This run uses the IHP SG13G2 PDK with a modified .lib file. The gates' delay, capacitance and power values were changed, so the results differ from those of the original IHP SG13G2. The other PDK files (.lef, .gds, wire RC) are unchanged.

`src/rtl/mem_port_arbiter.sv`:
```
// mem_port_arbiter
//   Shares one single-ported synchronous memory between the instruction-fetch
//   port (read-only) and the data-memory port (read/write). The data port has
//   priority. After STARVE_MAX consecutive lost arbitrations, fetch wins the
//   next one. Setting STARVE_MAX to 0 turns this guard off.
//
// Parameters
//   AW         word-address width on all ports
//   RD_LAT     memory read latency (1..4) from the sampling edge to mem_rdata
//   STARVE_MAX fetch losses tolerated before fetch is forced through
//
// Ports
//   clk, rst                 clock; asynchronous active-low reset
//   if_req/if_addr           fetch request and address (held until if_ack)
//   if_ack/if_rdata          one-cycle fetch completion, registered data
//   dm_req/dm_we/dm_addr     data request, write flag and address
//   dm_wdata/dm_wmask        store data and byte enables
//   dm_ack/dm_rdata          one-cycle data completion, registered load data
//   mem_en/mem_we/mem_addr   registered memory strobe, write enable, address
//   mem_wdata/mem_wmask      registered store data and byte enables
//   mem_rdata                memory read data
//   busy                     high whenever not idle
//   owner                    0 = fetch, 1 = data (meaningful while busy)
module mem_port_arbiter #(
  parameter int unsigned AW         = 8,
  parameter int unsigned RD_LAT     = 1,
  parameter int unsigned STARVE_MAX = 3
) (
  input  logic          clk,
  input  logic          rst,
  input  logic          if_req,
  input  logic [AW-1:0] if_addr,
  output logic          if_ack,
  output logic [31:0]   if_rdata,
  input  logic          dm_req,
  input  logic          dm_we,
  input  logic [AW-1:0] dm_addr,
  input  logic [31:0]   dm_wdata,
  input  logic [3:0]    dm_wmask,
  output logic          dm_ack,
  output logic [31:0]   dm_rdata,
  output logic          mem_en,
  output logic          mem_we,
  output logic [AW-1:0] mem_addr,
  output logic [31:0]   mem_wdata,
  output logic [3:0]    mem_wmask,
  input  logic [31:0]   mem_rdata,
  output logic          busy,
  output logic          owner
);

  typedef enum logic [1:0] {IDLE, ACCESS, WAIT, RESP} state_t;

  localparam int unsigned SW = (STARVE_MAX < 2) ? 1 : $clog2(STARVE_MAX + 1);
  localparam logic [SW-1:0] SMAX = SW'(STARVE_MAX);
  localparam logic [1:0] CNT_INIT = 2'(RD_LAT - 1);

  state_t        state;
  logic [1:0]    cnt;
  logic [SW-1:0] starve_cnt;
  logic          dm_win;
  logic          if_win;

  always_comb begin
    dm_win = 1'b0;
    if_win = 1'b0;
    if (dm_req && (!if_req || (STARVE_MAX == 0) || (starve_cnt < SMAX)))
      dm_win = 1'b1;
    else if (if_req)
      if_win = 1'b1;
  end

  // busy follows the state register directly, so reset clears it without a clock.
  assign busy = (state != IDLE);

  always_ff @(posedge clk or negedge rst) begin
    if (!rst) begin
      state      <= IDLE;
      cnt        <= '0;
      starve_cnt <= '0;
      if_ack     <= 1'b0;
      dm_ack     <= 1'b0;
      if_rdata   <= '0;
      dm_rdata   <= '0;
      mem_en     <= 1'b0;
      mem_we     <= 1'b0;
      mem_addr   <= '0;
      mem_wdata  <= '0;
      mem_wmask  <= '0;
      owner      <= 1'b0;
    end else begin
      if_ack <= 1'b0;
      dm_ack <= 1'b0;
      case (state)
        IDLE: begin
          if (dm_win) begin
            mem_en    <= 1'b1;
            mem_we    <= dm_we;
            mem_addr  <= dm_addr;
            mem_wdata <= dm_wdata;
            mem_wmask <= dm_wmask;
            owner     <= 1'b1;
            state     <= ACCESS;
            // Fetch lost a contested arbitration: count it, saturating.
            if (if_req && (starve_cnt < SMAX))
              starve_cnt <= starve_cnt + 1'b1;
          end else if (if_win) begin
            mem_en     <= 1'b1;
            mem_we     <= 1'b0;
            mem_addr   <= if_addr;
            mem_wdata  <= '0;
            mem_wmask  <= '0;
            owner      <= 1'b0;
            state      <= ACCESS;
            starve_cnt <= '0;
          end else begin
            mem_en <= 1'b0;
          end
        end
        ACCESS: begin
          mem_en <= 1'b0;
          if (mem_we) begin
            state <= RESP;
            // The ack is registered, so it is raised on entry to RESP.
            if (owner) dm_ack <= 1'b1;
            else       if_ack <= 1'b1;
          end else begin
            state <= WAIT;
            cnt   <= CNT_INIT;
          end
        end
        WAIT: begin
          if (cnt != 2'd0) begin
            cnt <= cnt - 2'd1;
          end else begin
            if (owner) dm_rdata <= mem_rdata;
            else       if_rdata <= mem_rdata;
            if (owner) dm_ack <= 1'b1;
            else       if_ack <= 1'b1;
            state <= RESP;
          end
        end
        RESP: begin
          state <= IDLE;
        end
        default: begin
          state <= IDLE;
        end
      endcase
    end
  end

endmodule

```
`config.mk`:
```
export PLATFORM = ihp-sg13g2
export DESIGN_NAME = mem_port_arbiter
export DESIGN_NICKNAME = d
export VERILOG_FILES = /design/src/rtl/mem_port_arbiter.sv
export SDC_FILE = /design/constraint.sdc
export NUM_CORES = 1
export LEC_CHECK = 0
export BUFFER_PORTS_ARGS = -buffer_cell sg13g2_buf_1
export CORE_MARGIN = 20
export CORE_UTILIZATION = 35
export CTS_BUF_LIST = sg13g2_buf_16
export CTS_CLUSTER_DIAMETER = 40
export DETAILED_ROUTE_END_ITERATION = 10
export GPL_TIMING_DRIVEN = 0
export LIB_FILES = /design/modified/sg13g2_stdcell_typ_1p20V_25C.lib
export PLACE_DENSITY = 0.6
export SLEW_MARGIN = 10
export SYNTH_ARGS = -nofsm -noshare
export SYNTH_HDL_FRONTEND = slang
export SYNTH_SLANG_ARGS = --single-unit
```
`constraint.sdc`:
```
create_clock -name clk -period 0.9 [get_ports clk]
set_clock_uncertainty 0.05 [all_clocks]
set_input_delay 0.135 -clock clk [delete_from_list [all_inputs] [get_ports clk]]
set_output_delay 0.135 -clock clk [all_outputs]
set_load 0.1 [all_outputs]
```
`ihp-sg13g2_excerpts/config.mk`:
```
# Excerpt of ihp-sg13g2/config.mk
# A value set with ?= is a default, which the design's own settings replace.
export DONT_USE_CELLS += \
sg13g2_lgcp_1 \
sg13g2_sighold \
sg13g2_slgcp_1 \
sg13g2_dfrbp_2
export MIN_ROUTING_LAYER    ?= Metal2
export MAX_ROUTING_LAYER    ?= Metal5
```
`ihp-sg13g2_excerpts/tech.lef`:
```
# Excerpt of ihp-sg13g2/lef/sg13g2_tech.lef
LAYER Metal1
  TYPE ROUTING ;
  DIRECTION HORIZONTAL ;
  PITCH 0.42 ;
  WIDTH 0.16 ;
END Metal1
LAYER Metal2
  TYPE ROUTING ;
  DIRECTION VERTICAL ;
  PITCH 0.48 ;
  WIDTH 0.20 ;
END Metal2
LAYER Metal3
  TYPE ROUTING ;
  DIRECTION HORIZONTAL ;
  PITCH 0.42 ;
  WIDTH 0.20 ;
END Metal3
LAYER Metal4
  TYPE ROUTING ;
  DIRECTION VERTICAL ;
  PITCH 0.48 ;
  WIDTH 0.20 ;
END Metal4
LAYER Metal5
  TYPE ROUTING ;
  DIRECTION HORIZONTAL ;
  PITCH 0.42 ;
  WIDTH 0.20 ;
END Metal5
# Excerpt of ihp-sg13g2/lef/sg13g2_stdcell.lef
SITE CoreSite
  CLASS CORE ;
  SIZE 0.48 BY 3.78 ;
END CoreSite
```
`ihp-sg13g2_excerpts/setRC.tcl`:
```
# Excerpt of ihp-sg13g2/setRC.tcl
# kohm/um and pF/um, for estimates until the routed wires are extracted.
set_layer_rc -layer Metal2 -resistance 2.53519E-03 -capacitance 1.69121E-04
set_layer_rc -layer Metal3 -resistance 1.54329E-03 -capacitance 1.82832E-04
set_layer_rc -layer Metal4 -resistance 6.31424E-04 -capacitance 1.66454E-04
set_layer_rc -layer Metal5 -resistance 6.84051E-04 -capacitance 8.57431E-05
set_wire_rc -signal -resistance 2.07259E-03 -capacitance 1.73072E-04
set_wire_rc -clock -resistance 2.48603E-03 -capacitance 1.44812E-04
```
`ihp-sg13g2_excerpts/modified/cells.lib`:
```
/* modified .lib: these are not the original PDK's values */
/* An excerpt, not the whole library; the values are the modified ones that the flow read. Cells:
   for some kinds of gate, the type with the most total area after synthesis of the first run. It
   also covers part of the worst setup path after synthesis of the first run. Delay tables are given
   for some arcs of that path, cut to the rows and columns near its slews and loads. Of an arc's
   conditions, only those that set its delay on the path are kept. Further tables are examples, with
   their first few index points only. Everything else is left out. */
/* /design/modified/sg13g2_stdcell_typ_1p20V_25C.lib (modified) */
library (sg13g2_stdcell_typ_1p20V_25C) {
  delay_model : table_lookup;
  capacitive_load_unit (1,pf);
  leakage_power_unit : "1pW";
  time_unit : "1ns";
  voltage_unit : "1V";
  nom_voltage : 1.2;
  power_lut_template (POWER_7x7ds1) {
    variable_1 : input_transition_time;
    variable_2 : total_output_net_capacitance;
  }
  lu_table_template (TIMING_DELAY_7x7ds1) {
    variable_1 : input_net_transition;
    variable_2 : total_output_net_capacitance;
  }
  power_lut_template (passive_POWER_7x1ds1) {
    variable_1 : input_transition_time;
  }
  cell (sg13g2_a21o_1) {
    area : 12.7008;
    cell_leakage_power : 134.552;
    pin (X) {
      direction : "output";
      function : "((A1*A2)+B1)";
      timing () {
        related_pin : "A2";
        timing_sense : positive_unate;
        timing_type : combinational;
        when : "!B1";
        cell_rise (TIMING_DELAY_7x7ds1) {
          index_1 ("0.0186, 0.0966, 0.174");
          index_2 ("0.001, 0.0234");
          values ( \
            "0.0719873, 0.131986", \
            "0.100224, 0.160584", \
            "0.120845, 0.182135" \
          );
        }
      }
      internal_power () {
        related_pin : "B1";
        rise_power (POWER_7x7ds1) {
          index_1 ("0.0186, 0.0966, 0.174");
          index_2 ("0.001, 0.0234");
          values ( \
            "0.00693956, 0.00740161", \
            "0.00654424, 0.00693638", \
            "0.0065521, 0.00681326" \
          );
        }
      }
    }
    pin (A1) {
      direction : "input";
      capacitance : 0.00279911;
    }
    pin (A2) {
      direction : "input";
      capacitance : 0.00289156;
    }
    pin (B1) {
      direction : "input";
      capacitance : 0.00271058;
    }
  }
  cell (sg13g2_and2_1) {
    area : 9.072;
    cell_leakage_power : 78.4377;
    pin (X) {
      direction : "output";
      function : "(A*B)";
      timing () {
        related_pin : "A";
        timing_sense : positive_unate;
        timing_type : combinational;
        cell_rise (TIMING_DELAY_7x7ds1) {
          index_1 ("0.0186, 0.0966");
          index_2 ("0.001, 0.0234");
          values ( \
            "0.0755791, 0.153993", \
            "0.112275, 0.191799" \
          );
        }
      }
    }
    pin (A) {
      direction : "input";
      capacitance : 0.0030765;
    }
    pin (B) {
      direction : "input";
      capacitance : 0.00306871;
    }
  }
  cell (sg13g2_buf_16) {
    area : 45.36;
    cell_leakage_power : 789.672;
    pin (X) {
      direction : "output";
      function : "A";
    }
    pin (A) {
      direction : "input";
      capacitance : 0.0144924;
    }
  }
  cell (sg13g2_buf_8) {
    area : 23.5872;
    pin (X) {
      direction : "output";
      function : "A";
      timing () {
        related_pin : "A";
        timing_sense : positive_unate;
        timing_type : combinational;
        cell_fall (TIMING_DELAY_7x7ds1) {
          index_1 ("0.0186, 0.0966");
          index_2 ("0.001, 0.1872");
          values ( \
            "0.0567367, 0.115726", \
            "0.0901782, 0.150256" \
          );
        }
      }
    }
    pin (A) {
      direction : "input";
      capacitance : 0.00728091;
    }
  }
  cell (sg13g2_dfrbpq_1) {
    area : 48.9888;
    cell_leakage_power : 224.627;
    pin (Q) {
      direction : "output";
      function : "IQ";
      timing () {
        related_pin : "CLK";
        timing_sense : non_unate;
        timing_type : rising_edge;
        cell_fall (TIMING_DELAY_7x7ds1) {
          index_1 ("0.0186, 0.0966, 0.174");
          index_2 ("0.001, 0.0234");
          values ( \
            "0.0956567, 0.129653", \
            "0.118974, 0.153049", \
            "0.13465, 0.168706" \
          );
        }
      }
    }
    pin (CLK) {
      direction : "input";
      capacitance : 0.00238192;
      internal_power () {
        rise_power (passive_POWER_7x1ds1) {
          index_1 ("0.0186, 0.0966, 0.174");
          values ( \
            "0.0153551, 0.0148181, 0.0148548" \
          );
        }
      }
    }
    pin (D) {
      direction : "input";
      capacitance : 0.00122087;
    }
    pin (RESET_B) {
      direction : "input";
      capacitance : 0.00437453;
    }
    ff (IQ,IQN) {
      clear : "RESET_B'";
      clocked_on : "CLK";
      next_state : "D";
    }
  }
  cell (sg13g2_inv_1) {
    area : 5.4432;
    cell_leakage_power : 57.3329;
    pin (Y) {
      direction : "output";
      function : "!(A)";
      timing () {
        related_pin : "A";
        timing_sense : negative_unate;
        timing_type : combinational;
        cell_fall (TIMING_DELAY_7x7ds1) {
          index_1 ("0.0186, 0.0966");
          index_2 ("0.0648, 0.108");
          values ( \
            "0.137362, 0.217424", \
            "0.179474, 0.259565" \
          );
        }
      }
    }
    pin (A) {
      direction : "input";
      capacitance : 0.00249468;
    }
  }
  cell (sg13g2_mux2_1) {
    area : 18.144;
    cell_leakage_power : 211.852;
    pin (X) {
      direction : "output";
      function : "(!S*A0)+(S*A1)";
      timing () {
        related_pin : "A0";
        timing_sense : positive_unate;
        timing_type : combinational;
        cell_rise (TIMING_DELAY_7x7ds1) {
          index_1 ("0.0186, 0.0966");
          index_2 ("0.001, 0.0234, 0.039");
          values ( \
            "0.0660981, 0.125182, 0.16232", \
            "0.0958103, 0.155173, 0.192392" \
          );
        }
      }
      internal_power () {
        related_pin : "S";
        rise_power (POWER_7x7ds1) {
          index_1 ("0.0186, 0.0966, 0.174");
          index_2 ("0.001, 0.0234");
          values ( \
            "0.0124352, 0.0129566", \
            "0.01231, 0.012805", \
            "0.0122673, 0.0126653" \
          );
        }
      }
    }
    pin (A0) {
      direction : "input";
      capacitance : 0.00336447;
    }
    pin (A1) {
      direction : "input";
      capacitance : 0.00349038;
    }
    pin (S) {
      direction : "input";
      capacitance : 0.00611088;
    }
  }
  cell (sg13g2_nand2_1) {
    area : 7.2576;
    cell_leakage_power : 51.1847;
    pin (Y) {
      direction : "output";
      function : "!(A*B)";
      timing () {
        related_pin : "A";
        timing_sense : negative_unate;
        timing_type : combinational;
        cell_rise (TIMING_DELAY_7x7ds1) {
          index_1 ("0.0186, 0.0966");
          index_2 ("0.001, 0.0234, 0.039");
          values ( \
            "0.013858, 0.0529848, 0.0793586", \
            "0.0266604, 0.0790029, 0.106318" \
          );
        }
      }
    }
    pin (A) {
      direction : "input";
      capacitance : 0.00268391;
    }
    pin (B) {
      direction : "input";
      capacitance : 0.00276965;
    }
  }
  cell (sg13g2_nor2_1) {
    area : 7.2576;
    cell_leakage_power : 63.8511;
    pin (Y) {
      direction : "output";
      function : "!(A+B)";
    }
    pin (A) {
      direction : "input";
      capacitance : 0.00261498;
    }
    pin (B) {
      direction : "input";
      capacitance : 0.00251039;
    }
  }
  cell (sg13g2_nor2_2) {
    area : 10.8864;
    pin (Y) {
      direction : "output";
      function : "!(A+B)";
      timing () {
        related_pin : "A";
        timing_sense : negative_unate;
        timing_type : combinational;
        cell_rise (TIMING_DELAY_7x7ds1) {
          index_1 ("0.0186, 0.0966, 0.174, 0.3294");
          index_2 ("0.001, 0.0234, 0.039");
          values ( \
            "0.043728, 0.117885, 0.168232", \
            "0.0696282, 0.151957, 0.203187", \
            "0.0827953, 0.17841, 0.232628", \
            "0.0983918, 0.220316, 0.282676" \
          );
        }
      }
    }
    pin (A) {
      direction : "input";
      capacitance : 0.00499086;
    }
    pin (B) {
      direction : "input";
      capacitance : 0.00481972;
    }
  }
  cell (sg13g2_o21ai_1) {
    area : 9.072;
    cell_leakage_power : 94.98;
    pin (Y) {
      direction : "output";
      function : "!((A1+A2)*B1)";
      timing () {
        related_pin : "A1";
        timing_sense : negative_unate;
        timing_type : combinational;
        cell_rise (TIMING_DELAY_7x7ds1) {
          index_1 ("0.0186, 0.0966");
          index_2 ("0.001, 0.0234, 0.039");
          values ( \
            "0.0715204, 0.239281, 0.354153", \
            "0.102023, 0.273954, 0.389129" \
          );
        }
      }
    }
    pin (A1) {
      direction : "input";
      capacitance : 0.00411329;
    }
    pin (A2) {
      direction : "input";
      capacitance : 0.00407553;
    }
    pin (B1) {
      direction : "input";
      capacitance : 0.00391575;
    }
  }
  cell (sg13g2_xor2_1) {
    area : 14.5152;
    cell_leakage_power : 96.1048;
    pin (X) {
      direction : "output";
      function : "(A^B)";
      timing () {
        related_pin : "A";
        timing_sense : non_unate;
        timing_type : combinational;
        cell_rise (TIMING_DELAY_7x7ds1) {
          index_1 ("0.0186, 0.0966, 0.174");
          index_2 ("0.001, 0.0234, 0.039");
          values ( \
            "0.0416956, 0.135374, 0.199533", \
            "0.0620111, 0.158875, 0.223243", \
            "0.0744435, 0.178657, 0.243565" \
          );
        }
      }
    }
    pin (A) {
      direction : "input";
      capacitance : 0.00488348;
    }
    pin (B) {
      direction : "input";
      capacitance : 0.00436527;
    }
  }
}
```
# results with the modified .lib
# Word level (Yosys, flattened, before mapping)
# Cells that the tools add are included.
# classes
addsub	2
order_cmp	1
n_eq_ne	8
mux	34
bitwise_logic	2
reduce_logical	16
# op_table
cell	n
$mux W32	2
$mux W2	8
$mux W8	2
$mux W1	15
$reduce_and A3 Y1	4
$reduce_bool A2 Y1	5
$mux W4	2
$pmux W2 S4	1
$ne A2 B2 Y1 const B	3
$pmux W1 S2	3
$eq A2 B2 Y1 const B	2
$pmux W2 S2	1
$reduce_and A2 Y1	2
$ne A3 B3 Y1 const B	1
$add A2 B1 Y2 const B	1
$eq A2 B1 Y1 const B	1
$logic_and A1 B1 Y1	2
$logic_not A2 Y1	1
$lt A2 B2 Y1 const B	1
$ne A2 B1 Y1 const B	1
$not A1 Y1	2
$sub A2 B1 Y2 const B	1
$logic_not A1 Y1	1
$logic_or A1 B1 Y1	1
# totals
reg_bits	119
inputBits	89
wordCells	76

# Depth between registers and ports, before layout
# Gate-level depths: netlist of the first run.
# depth
depth_word	7
mapped_depth	7
mapped_depth_nobuf	4

# Worst setup path after synthesis of the first run
# OpenSTA, ideal clock, no wires.
# synth_timing
kind	register to register
start	register state[0]
end	register mem_wdata[10]
setup_ns	0.071
arrival_ns	0.905
slack_ns	-0.127
stages_incl_launch_ff	8
n_path_buf	3
synth_period_minus_slack_ns	1.027
cell_sequence	dfrbpq_1 > buf_8 > nor2_2 > inv_1 > nor2_2 > buf_2 > buf_8 > a21o_1
# synth_between
elab_chain_cells	2
# synth_lines
item	line_no	source
from (decl)	58	state_t state;
from (signal assigned)	78	state <= IDLE;
from (signal assigned)	103	state <= ACCESS;
from (signal assigned)	114	state <= ACCESS;
$logic_not A2 Y1	94	case (state)
$reduce_and A2 Y1 (no source line)	n/a	
to (signal assigned)	100	mem_wdata <= dm_wdata;
to (decl)	45	output logic [31:0] mem_wdata,
# Every way passes these cells.
# A chain may end at the register's enable or synchronous reset.

# Final worst setup path of the first run
# layout_timing
start	register state[0]
end	register if_rdata[2]
# layout_between
elab_chain_cells	2
# layout_lines
item	line_no	source
$eq A2 B2 Y1	94	
$reduce_and A3 Y1 (no source line)	n/a	
to (signal assigned)	137	else if_rdata <= mem_rdata;
to (decl)	34	output logic [31:0] if_rdata,
# Every way passes these cells.

# The excerpt's cells in the synthesized netlist of the first run
# synth_cell_usage
cell_type	n	total_area_um2
dfrbpq_1	119	5829.7
mux2_1	62	1124.9
a21o_1	40	508.0
and2_1	39	353.8
buf_16	3	136.1
buf_8	5	117.9
nand2_1	13	94.3
inv_1	12	65.3
o21ai_1	5	45.4
nor2_1	4	29.0
nor2_2	2	21.8
xor2_1	1	14.5
other types (15)	46	493.2
all cells	351	8834.0

# Cell delays on the worst setup path before layout of the first run
# OpenSTA, ideal clock, no wires.
# synth_launch
kind	register to register
launch_clock_arrival_ns	0.0000
# synth_arcs
cell_type	pins	edge_in_out	in_slew_ns	load_pF	arc_delay_ns
dfrbpq_1	CLK to Q	rise to fall	0.0000	0.0072	0.0994
buf_8	A to X	fall to fall	0.0199	0.0264	0.0653
nor2_2	A to Y	fall to rise	0.0229	0.0155	0.0934
inv_1	A to Y	rise to fall	0.0906	0.1050	0.2508
nor2_2	A to Y	fall to rise	0.2691	0.0042	0.1084
buf_2	A to X	rise to rise	0.0712	0.0383	0.1251
buf_8	A to X	rise to rise	0.0794	0.0294	0.0869
a21o_1	A2 to X	rise to rise	0.0276	0.0012	0.0758
# synth_path_end
arrival_ns	0.9052
t_required_ns	0.7786
slack_ns	-0.1266

# results with the modified .lib
==> flow_metrics.tcl, run 1 <==
set metrics [dict create \
    fin_area_um2 15000 \
    fin_util 0.612 \
    nets 832 \
    fill_cells 1124 \
    diodes 0 \
    wl_mm 23.6 \
    use_metal3 0.126 \
    hp-class "in -> reg" \
    report.final.hold_viol_count 0 \
    area_growth_syn_to_layout_pct 69.9 \
    clk_latency_ns 0.24 \
    worstPathMaxFanout 8 \
    status "finished, violations left" \
    cp-end-kind "register" \
    max_freq_mhz 1110 \
    final_common_cell "buf_1" \
    drv_fanout 1 \
    antenna_left 0 \
    tightest_slew_ns 0.406 \
    synth-seq-area-share 0.660 \
    routedWlPerCell_um 31.5 \
    fin_tns_setup_ns -0.00180 \
    hold_path_depth 2 \
    finalSetupViolations 1 \
    synth_area_leader_cell "dfrbpq_1" \
    drv_slew 0 \
    ys_types 27 \
    place_area_um2 10600 \
    reg2reg_depth 7 \
    synth_area_leaders "dfrbpq_1 66%, mux2_1 13%, a21o_1 5.8%" \
    syn_area_um2 8830 \
    top_usage_layer "Metal2" \
    p_leak_nw 543 \
    vdd_drop_max_v 0.0232 \
    drive_gt1_frac 0.216 \
    grt_use_total 0.0779 \
    crit_cells 7 \
    rrSetupSlack_ns -0.002 \
    critPathLaunch "state[0]" \
    rr_startpoint "state[0]" \
    viasPerCell 5.47 \
    place_inst 591 \
    gp_congestion 0.603 \
    start_util 0.360 \
    multi_input_area_um2 2550 \
    ios 203 \
    core_um2 24500 \
    synth_area_per_cell_um2 25.2 \
    drtPass1Iterations 4 \
    grt_pass1_vias 4476 \
    fin_crit_sh 1.00 \
    grt_max_degree 17 \
    cp.required_ns 1.01 \
    dieArea_um2 39600 \
    endpoint "if_rdata[2]" \
    layout_min_cycle_time_ns 0.902 \
    drv_cap 0 \
    clkSinkCount 119 \
    layout.cells.non_filler 750 \
    cts_tree "done" \
    critPathArrivalTime_ns 1.02 \
    seqCellArea_um2 5830 \
    cts_buffer_depth 3 \
    cts.clk_slew.worst_paths_ns 0.02 \
    powerDensity_nw_per_um2 3080 \
    crit_chain "nand2b_2, nor3_2, nor2b_2, buf_8, buf_16, buf_16, mux2_1" \
    synth_nets 440 \
    dieHeight_um 199 \
    path_buf_inv 3 \
    criticalPathCategory "reg -> reg" \
    cp_common_cell "buf_16" \
    gr-usage-metal2 0.192 \
    drt_iter0_markers 164 \
    grt_antenna_before_repair 0 \
    die-width_um 199 \
    synth_top_area_frac 0.660 \
    slowest_stage "nor2b_2" \
    violations "fanout limit, setup timing" \
    syn_inst 351 \
    drc 0 \
    yosys_warnings 1 \
    root_buffer "buf_16" \
    final_cell_mix "184 x buf_1, 117 x dfrbpq_1, 76 x dlygate4sd3_1, 66 x buf_2, 63 x buf_16" \
    nWellTaps 0 \
    cts_made_buffers 49 \
    vias 4106 \
    port-buffer-count 202 \
    grt_overflow_total 0 \
    dp_hpwl_mm 16.3 \
    finalWorstSetupSlack_ns -0.00180 \
    crit_path_max_incr_delay_ns 0.15 \
    cp_top_family "simple AND/OR/NAND/NOR gates" \
    placementRows 41 \
    reg2reg_to "if_rdata[2]" \
    htree_levels 5 \
    use_metal4 0.000566 \
    relSlewSlack 0.838 \
    grt_first_pass_wirelength_mm 33.9 \
    critPathLaunchType "register" \
    grt_setup_unrepaired "yes" \
    ys_ff_latch 119 \
]
-- per-layer routing --
metal / wire (um) / vias up
Metal5: 1 / -
Metal3: 10500 / 55
Metal1: - / 2104
Metal4: 341 / 2
Metal2: 12800 / 1945
-- state kept, by name, summed over array words and instances (netlist names) --
register,cells
state,2
dm_rdata,32
starve_cnt,2
mem_addr,8
owner,1
if_ack,1
mem_wmask,4
mem_we,1
mem_wdata,32
dm_ack,1
if_rdata,32
cnt,2
mem_en,1
-- where the power goes --
| group | switching (mW) | internal, mW |
|---|---|---|
| registers | 0.829 | 14.7 |
| logic | 10.5 | 6.77 |
| clock network | 2.22 | 11.2 |
-- layout make-up --
class,instances,share of cell area
clock buffer,49,0.148
inverter,12,0.00471
sequential,119,0.389
timing repair buffer,344,0.255
multi-input combinational,199,0.170
clock inverter,9,0.00326
buffer,18,0.0300
-- cells in the mapped netlist --
cell type,n
nand2_1,13
inv_1,12
xor2_1,1
dfrbpq_1,119
nand3b_1,1
nand2b_1,3
buf_8,5
buf_2,7
nor3_2,1
o21ai_1,5
nor2b_2,1
a21o_1,40
nor3_1,1
mux2_2,2
buf_16,3
a22oi_1,8
nand2b_2,1
nor2_2,2
nand3_1,1
buf_4,4
and2_1,39
nor2_1,4
a21oi_1,10
mux2_1,62
buf_1,2
nand4_1,1
nor2b_1,3
-- worst reg2reg max path, stage delays in order (launching register included) --
cell and delay [ns]:
dfrbpq_2 0.12, nand2b_2 0.06, nor3_2 0.09, nor2b_2 0.15, buf_8 0.09, buf_16 0.07
buf_16 0.06, mux2_1 0.13
-- metrics by stage --
step           worst slack (ns)  power, mW  hold slack [ns]
2_1_floorplan            0.0168       27.5            0.145
3_3_place_gp              -1.54       30.0            0.122
3_5_place_dp             -0.574       30.3            0.119
4_1_cts                 -0.0575       45.7         0.000601
5_1_grt                 -0.0576       47.4         0.000424
6_report               -0.00180       46.2           0.0111
-- worst min-delay path by stage --
stage                       start  slack, ns            end
floorplan                     rst       0.15         cnt[0]
global placement           mem_en       0.12         mem_en
detailed placement         mem_en       0.12         mem_en
CTS                    dm_addr[3]     0.0006    mem_addr[3]
global route        mem_rdata[26]     0.0004   dm_rdata[26]
finish               dm_wdata[19]       0.01  mem_wdata[19]
-- logic make-up (layout without fill, tap and decap cells) --
logic type | Yosys count | count (layout) | share of synthesized area
muxes | 64 | 64 | 0.132
AOI/OAI and AO/OA | 63 | 63 | 0.0827
buffers and inverters | 33 | 432 | 0.0516
and+or+nand+nor | 71 | 71 | 0.0723
xor gates and xnor gates | 1 | 1 | 0.00164
DFF | 119 | 119 | 0.660
-- what timing repair did --
action / 4_1_cts / 5_1_grt
endpoints found under the hold margin: 60 / 31
setup buffers: 25 / 9
hold buffers: 59 / 17
cloned: 0 / 0
pin swaps: 21 / 5
setup endpoints to repair: 112 / 163
resized for setup: 82 / 68
Power figures use the tool's default switching activity.
==> inputs of run 2 (changes only) <==
Settings changed: CELL_PAD_IN_SITES_DETAIL_PLACEMENT from default to 1, CELL_PAD_IN_SITES_GLOBAL_PLACEMENT from default to 1, PLACE_DENSITY 0.6 to 0.8.
# results with the modified .lib
==> run 2 against run 1 <==
Effect of this change: the flow still finishes with violations (fanout limit, setup timing); register-to-register slack about the same; final cell count decreased by 3.9%; combinational power increased by 2%; core utilization decreased by 1.1 points; non-clock buffer count decreased by 29; flip-flop and latch count unchanged; worst hold slack improved by 0.0052 ns; wire length increased by 15%; critical path depth unchanged; sequential share of layout area increased by 0.75 points; die area unchanged; critical path type unchanged; largest power group unchanged.
==> flow_metrics.tcl, run 2 (synthesized netlist as in run 1, its figures left out) <==
set metrics [dict create \
    crit_path_max_incr_delay_ns 0.15 \
    finalPower_mw 46.9 \
    cp_top_family "simple AND/OR/NAND/NOR gates" \
    report.final.hold_viol_count 0 \
    drc 0 \
    antenna_left 0 \
    grt_overflow_total 0 \
    wl_mm 27.3 \
    cp_common_cell "buf_16" \
    crit_chain "nand2b_2, nor3_2, nor2b_2, buf_8, buf_16, buf_16, mux2_1" \
    vdd_drop_max_v 0.0299 \
    hp-class "in -> reg" \
    clkSinkCount 119 \
    finalSetupViolations 14 \
    criticalPathCategory "reg -> reg" \
    critPathArrivalTime_ns 1.02 \
    powerDensity_nw_per_um2 3180 \
    path_buf_inv 3 \
    reg_top3 "dm_rdata: 32 flops, if_rdata: 32 flops, mem_wdata: 32 flops" \
    cp.required_ns 1.01 \
    tightest_slew_ns 0.411 \
    worstPathMaxFanout 8 \
    drt_iter0_markers 196 \
    drv_cap 0 \
    die-width_um 199 \
    grt_pass1_vias 4518 \
    port-buffer-count 202 \
    cts_buffer_depth 3 \
    p_leak_nw 496 \
    dp_hpwl_mm 17.4 \
    final_cell_mix "218 x buf_1, 116 x dfrbpq_1, 70 x buf_16, 62 x mux2_1, 49 x dlygate4sd3_1" \
    status "finished, violations left" \
    start_util 0.360 \
    grt_first_pass_wirelength_mm 38.4 \
    cts_made_buffers 49 \
    ios 203 \
    slowest_stage "nor2b_2" \
    area_growth_syn_to_layout_pct 66.8 \
    layout.cells.non_filler 721 \
    fin_util 0.600 \
    metal2_length_mm 15.5 \
    cp-end-kind "register" \
    fin_crit_sh 1.02 \
    drv_slew 0 \
    core_um2 24500 \
    placementRows 41 \
    viasPerCell 5.74 \
    dr.max_layer_used "Metal4" \
    cts_tree "done" \
    cts.clk_slew.worst_paths_ns 0.02 \
    drtPass1Iterations 4 \
    nets 803 \
    dr_wl_metal4_um 412 \
    gp_congestion 0.584 \
    critPathLaunchType "register" \
    holdWs_ns 0.0164 \
    drv_fanout 1 \
    htree_levels 5 \
    vias 4138 \
    dp_slack_ns -0.514 \
    diodes 0 \
    violations "fanout limit, setup timing" \
    clk_latency_ns 0.23 \
    grt_setup_unrepaired "yes" \
    root_buffer "buf_16" \
    routedWlPerCell_um 37.8 \
    layout_min_cycle_time_ns 0.914 \
    dieArea_um2 39600 \
    finalWorstSetupSlack_ns -0.0144 \
    grt_max_degree 17 \
    place_inst 591 \
    grt_use_total 0.0893 \
    grt_antenna_before_repair 0 \
    wl_metal3_mm 11.4 \
    nWellTaps 0 \
    drive_gt1_frac 0.182 \
    final_common_cell "buf_1" \
    relSlewSlack 0.836 \
    max_freq_mhz 1090 \
    dieHeight_um 199 \
]
run 2: changes by cell type in the layout (fill, tap and decap cells not counted):
cell,change
dlygate4sd3_1,-27
buf_8,-1
dfrbpq_2,+1
buf_2,-38
buf_1,+34
buf_16,+7
a21oi_2,+4
a21oi_1,-4
buf_4,-4
dfrbpq_1,-1
run 2: per-layer routing:
metal	track usage	up-vias
Metal1	-	2043
Metal2	0.238	2027
Metal3	0.131	68
Metal4	0.00124	0
Metal5	0	-
run 2: area by class of cell:
cell class              instances  area (um^2)
flip-flops and latches        119         5840
multi-input cells             199         2570
repair buffers                314         3410
inverters                      12         70.8
clock buffers                  49         2220
fillers                      1404         9820
clock inverters                 9         49.0
plain buffers                  19          575
run 2: report_power, final:
group / total (mW) / switching (mW) / internal (mW)
Combinational: 17.7 / 10.8 / 6.91
Clock: 13.6 / 2.34 / 11.2
Sequential: 15.6 / 0.924 / 14.7
run 2: per-stage QoR:
| step | setup TNS, ns | area [um^2] |
|---|---|---|
| after global placement | -180.65 | 10300 |
| after detailed placement | -42.07 | 10600 |
| after floorplan | 0 | 8840 |
| after global routing | -1.36 | 14700 |
| after CTS | -1.77 | 14600 |
| final | -0.0962 | 14700 |
run 2: worst reg2reg max path, delay by kind of cell, from the launching register on:
| family | cells | stage delay [ns] |
|---|---|---|
| AND/OR/NAND/NOR | 3 | 0.32 |
| buffers and inverters | 3 | 0.22 |
| flip-flops | 1 | 0.12 |
| multiplexers | 1 | 0.13 |
run 2: final timing paths:
path	from	to	depth (start not counted)	slack [ns]
worst max-delay path	state[0]	if_rdata[8]	7	-0.01
min in group asynchronous	rst	starve_cnt[1]	2	0.17
worst max register to register	state[0]	if_rdata[8]	7	-0.01
worst min register to register	mem_en	mem_en	2	0.13
max in group asynchronous	rst	mem_wdata[31]	5	0.09
worst min-delay path	mem_rdata[8]	dm_rdata[8]	2	0.02
run 2: timing repair:
action / 4_1_cts / 5_1_grt
endpoints found under the hold margin: 50 / 0
setup buffers: 18 / 9
hold buffers: 49 / 0
pin swaps: 33 / 4
resized for setup: 100 / 31
setup endpoints to repair: 120 / 126
==> inputs of run 3 (changes only) <==
Settings changed: CORE_UTILIZATION 35 to 36, CTS_CLUSTER_SIZE from default to 8, PLACE_DENSITY 0.8 to 0.82.
# results with the modified .lib
==> run 3 against run 2 <==
Effect of this change: the flow still finishes with violations (fanout limit, setup timing); maximum frequency is 0.21% higher; non-clock buffer count is 16 higher; critical endpoint is now if_rdata[24]; flip-flop and latch count stayed put; die area fell by 2.2%; total power down 0.16%; global-route usage is 0.67 points higher; sequential share of layout area is 0.13 points lower; combinational power is essentially flat; cell area grew 0.31%; via count is 3.5% higher; largest power group unchanged; count of clock-buffer cells in the layout unchanged; worst hold slack got worse by 0.0043 ns.
==> flow_metrics.tcl, run 3 (synthesized netlist as in run 1, its figures left out) <==
set metrics [dict create \
    area_growth_syn_to_layout_pct 67.3 \
    critPathLaunch "state[0]" \
    fin_crit_sh 1.01 \
    status "finished, violations left" \
    clkSinkCount 119 \
    cts_tree "done" \
    relSlewSlack 0.829 \
    crit_chain "nand2b_2, nor3_2, nor2b_2, buf_8, buf_16, buf_16, mux2_1" \
    vias 4282 \
    nWellTaps 0 \
    drc 0 \
    place_area_um2 10600 \
    cp.required_ns 1.01 \
    port-buffer-count 202 \
    diodes 0 \
    drive_gt1_frac 0.214 \
    cts.clk_slew.worst_paths_ns 0.02 \
    dr_wl_metal4_um 392 \
    start_util 0.373 \
    dieArea_um2 38700 \
    worstPathMaxFanout 8 \
    grt_antenna_before_repair 0 \
    slowest_stage "nor2b_2" \
    powerDensity_nw_per_um2 3170 \
    cp_top_family "simple AND/OR/NAND/NOR gates" \
    dieHeight_um 197 \
    violations "fanout limit, setup timing" \
    antenna_left 0 \
    drv_fanout 1 \
    placementRows 40 \
    fin_tns_setup_ns -0.0356 \
    endpoint "if_rdata[24]" \
    dr.max_layer_used "Metal4" \
    max_freq_mhz 1100 \
    p_leak_nw 451 \
    ios 203 \
    tightest_slew_ns 0.428 \
    critPathLaunchType "register" \
    grt_setup_unrepaired "yes" \
    grt_pass1_vias 4535 \
    cts_made_buffers 49 \
    viasPerCell 5.81 \
    grt_overflow_total 0 \
    reg2reg_depth 7 \
    htree_levels 5 \
    rr_startpoint "state[0]" \
    crit_path_max_incr_delay_ns 0.15 \
    hp-class "in -> reg" \
    root_buffer "buf_16" \
    dp_hpwl_mm 18.0 \
    cp_common_cell "buf_16" \
    fin_area_um2 14800 \
    criticalPathCategory "reg -> reg" \
    finalSetupViolations 7 \
    grt_use_total 0.0961 \
    wl_metal3_mm 11.8 \
    grt_first_pass_wirelength_mm 40.3 \
    core_um2 23700 \
    path_buf_inv 3 \
    final_common_cell "buf_1" \
    drtPass1Iterations 6 \
    reg_top3 "dm_rdata: 32 flops, if_rdata: 32 flops, mem_wdata: 32 flops" \
    report.final.hold_viol_count 0 \
    crit_cells 7 \
    critPathArrivalTime_ns 1.02 \
    routedWlPerCell_um 39.5 \
    drv_slew 0 \
    reg2reg_to "if_rdata[24]" \
    final_cell_mix "194 x buf_1, 117 x dfrbpq_1, 66 x buf_16, 63 x buf_2, 62 x mux2_1" \
    wl_mm 29.1 \
    vdd_drop_max_v 0.0478 \
    drt_iter0_markers 223 \
    cp-end-kind "register" \
    layout_min_cycle_time_ns 0.912 \
    grt_max_degree 17 \
    metal2_length_mm 16.9 \
    die-width_um 197 \
    gp_congestion 0.600 \
    finalWorstSetupSlack_ns -0.0125 \
    nets 819 \
    clk_latency_ns 0.23 \
    fill_cells 1320 \
    rrSetupSlack_ns -0.01 \
    drv_cap 0 \
    cts_buffer_depth 3 \
]
==> run 3: report_power, final <==
part	total [mW]	switching [mW]	internal (mW)
registers	15.7	0.987	14.7
clock network	13.6	2.38	11.2
logic	17.6	10.9	6.71
==> run 3: layer usage <==
metal	track usage	vias up
Metal4	0.00183	0
Metal2	0.259	2139
Metal1	-	2080
Metal3	0.137	63
Metal5	0	-
==> run 3: worst min-delay path by stage <==
| stage | startpoint | endpoint | slack (ns) | cells past startpoint |
|---|---|---|---|---|
| 2_1_floorplan | rst | cnt[0] | 0.15 | 0 |
| 3_3_place_gp | mem_en | mem_en | 0.12 | 2 |
| 3_5_place_dp | mem_en | mem_en | 0.12 | 2 |
| 4_1_cts | dm_wdata[23] | mem_wdata[23] | 0.001 | 2 |
| 5_1_grt | mem_rdata[7] | dm_rdata[7] | 0.0008 | 2 |
| 6_report | dm_wdata[28] | mem_wdata[28] | 0.01 | 2 |
==> run 3: per-stage QoR <==
step | total power [mW] | util | worst slack (ns) | hold slack (ns) | instances
6_report | 46.8 | 0.625 | -0.0125 | 0.0121 | 737
2_1_floorplan | 27.5 | - | 0.0168 | 0.145 | 351
3_5_place_dp | 30.4 | 0.448 | -0.529 | 0.120 | 592
5_1_grt | 47.9 | 0.625 | -0.0569 | 0.000813 | 737
4_1_cts | 46.1 | 0.607 | -0.0359 | 0.00121 | 713
3_3_place_gp | 30.0 | 0.436 | -1.54 | 0.115 | 553
==> run 3: timing repair <==
| item | 4_1_cts | 5_1_grt |
|---|---|---|
| endpoints found under the hold margin | 45 | 17 |
| hold buffers | 45 | 13 |
| pin swaps | 19 | 7 |
| setup buffers | 21 | 12 |
| gates resized for setup | 83 | 57 |
| setup endpoints to repair | 122 | 159 |
==> run 3: final cells by class <==
cell class,instances,area [um^2],area share
Sequential cell,119,5830,0.395
Inverter,12,70.8,0.00479
Buffer,18,483,0.0327
Clock buffer,49,2220,0.150
Clock inverter,9,49.0,0.00331
Timing Repair Buffer,331,3560,0.241
Multi-Input combinational cell,199,2560,0.173
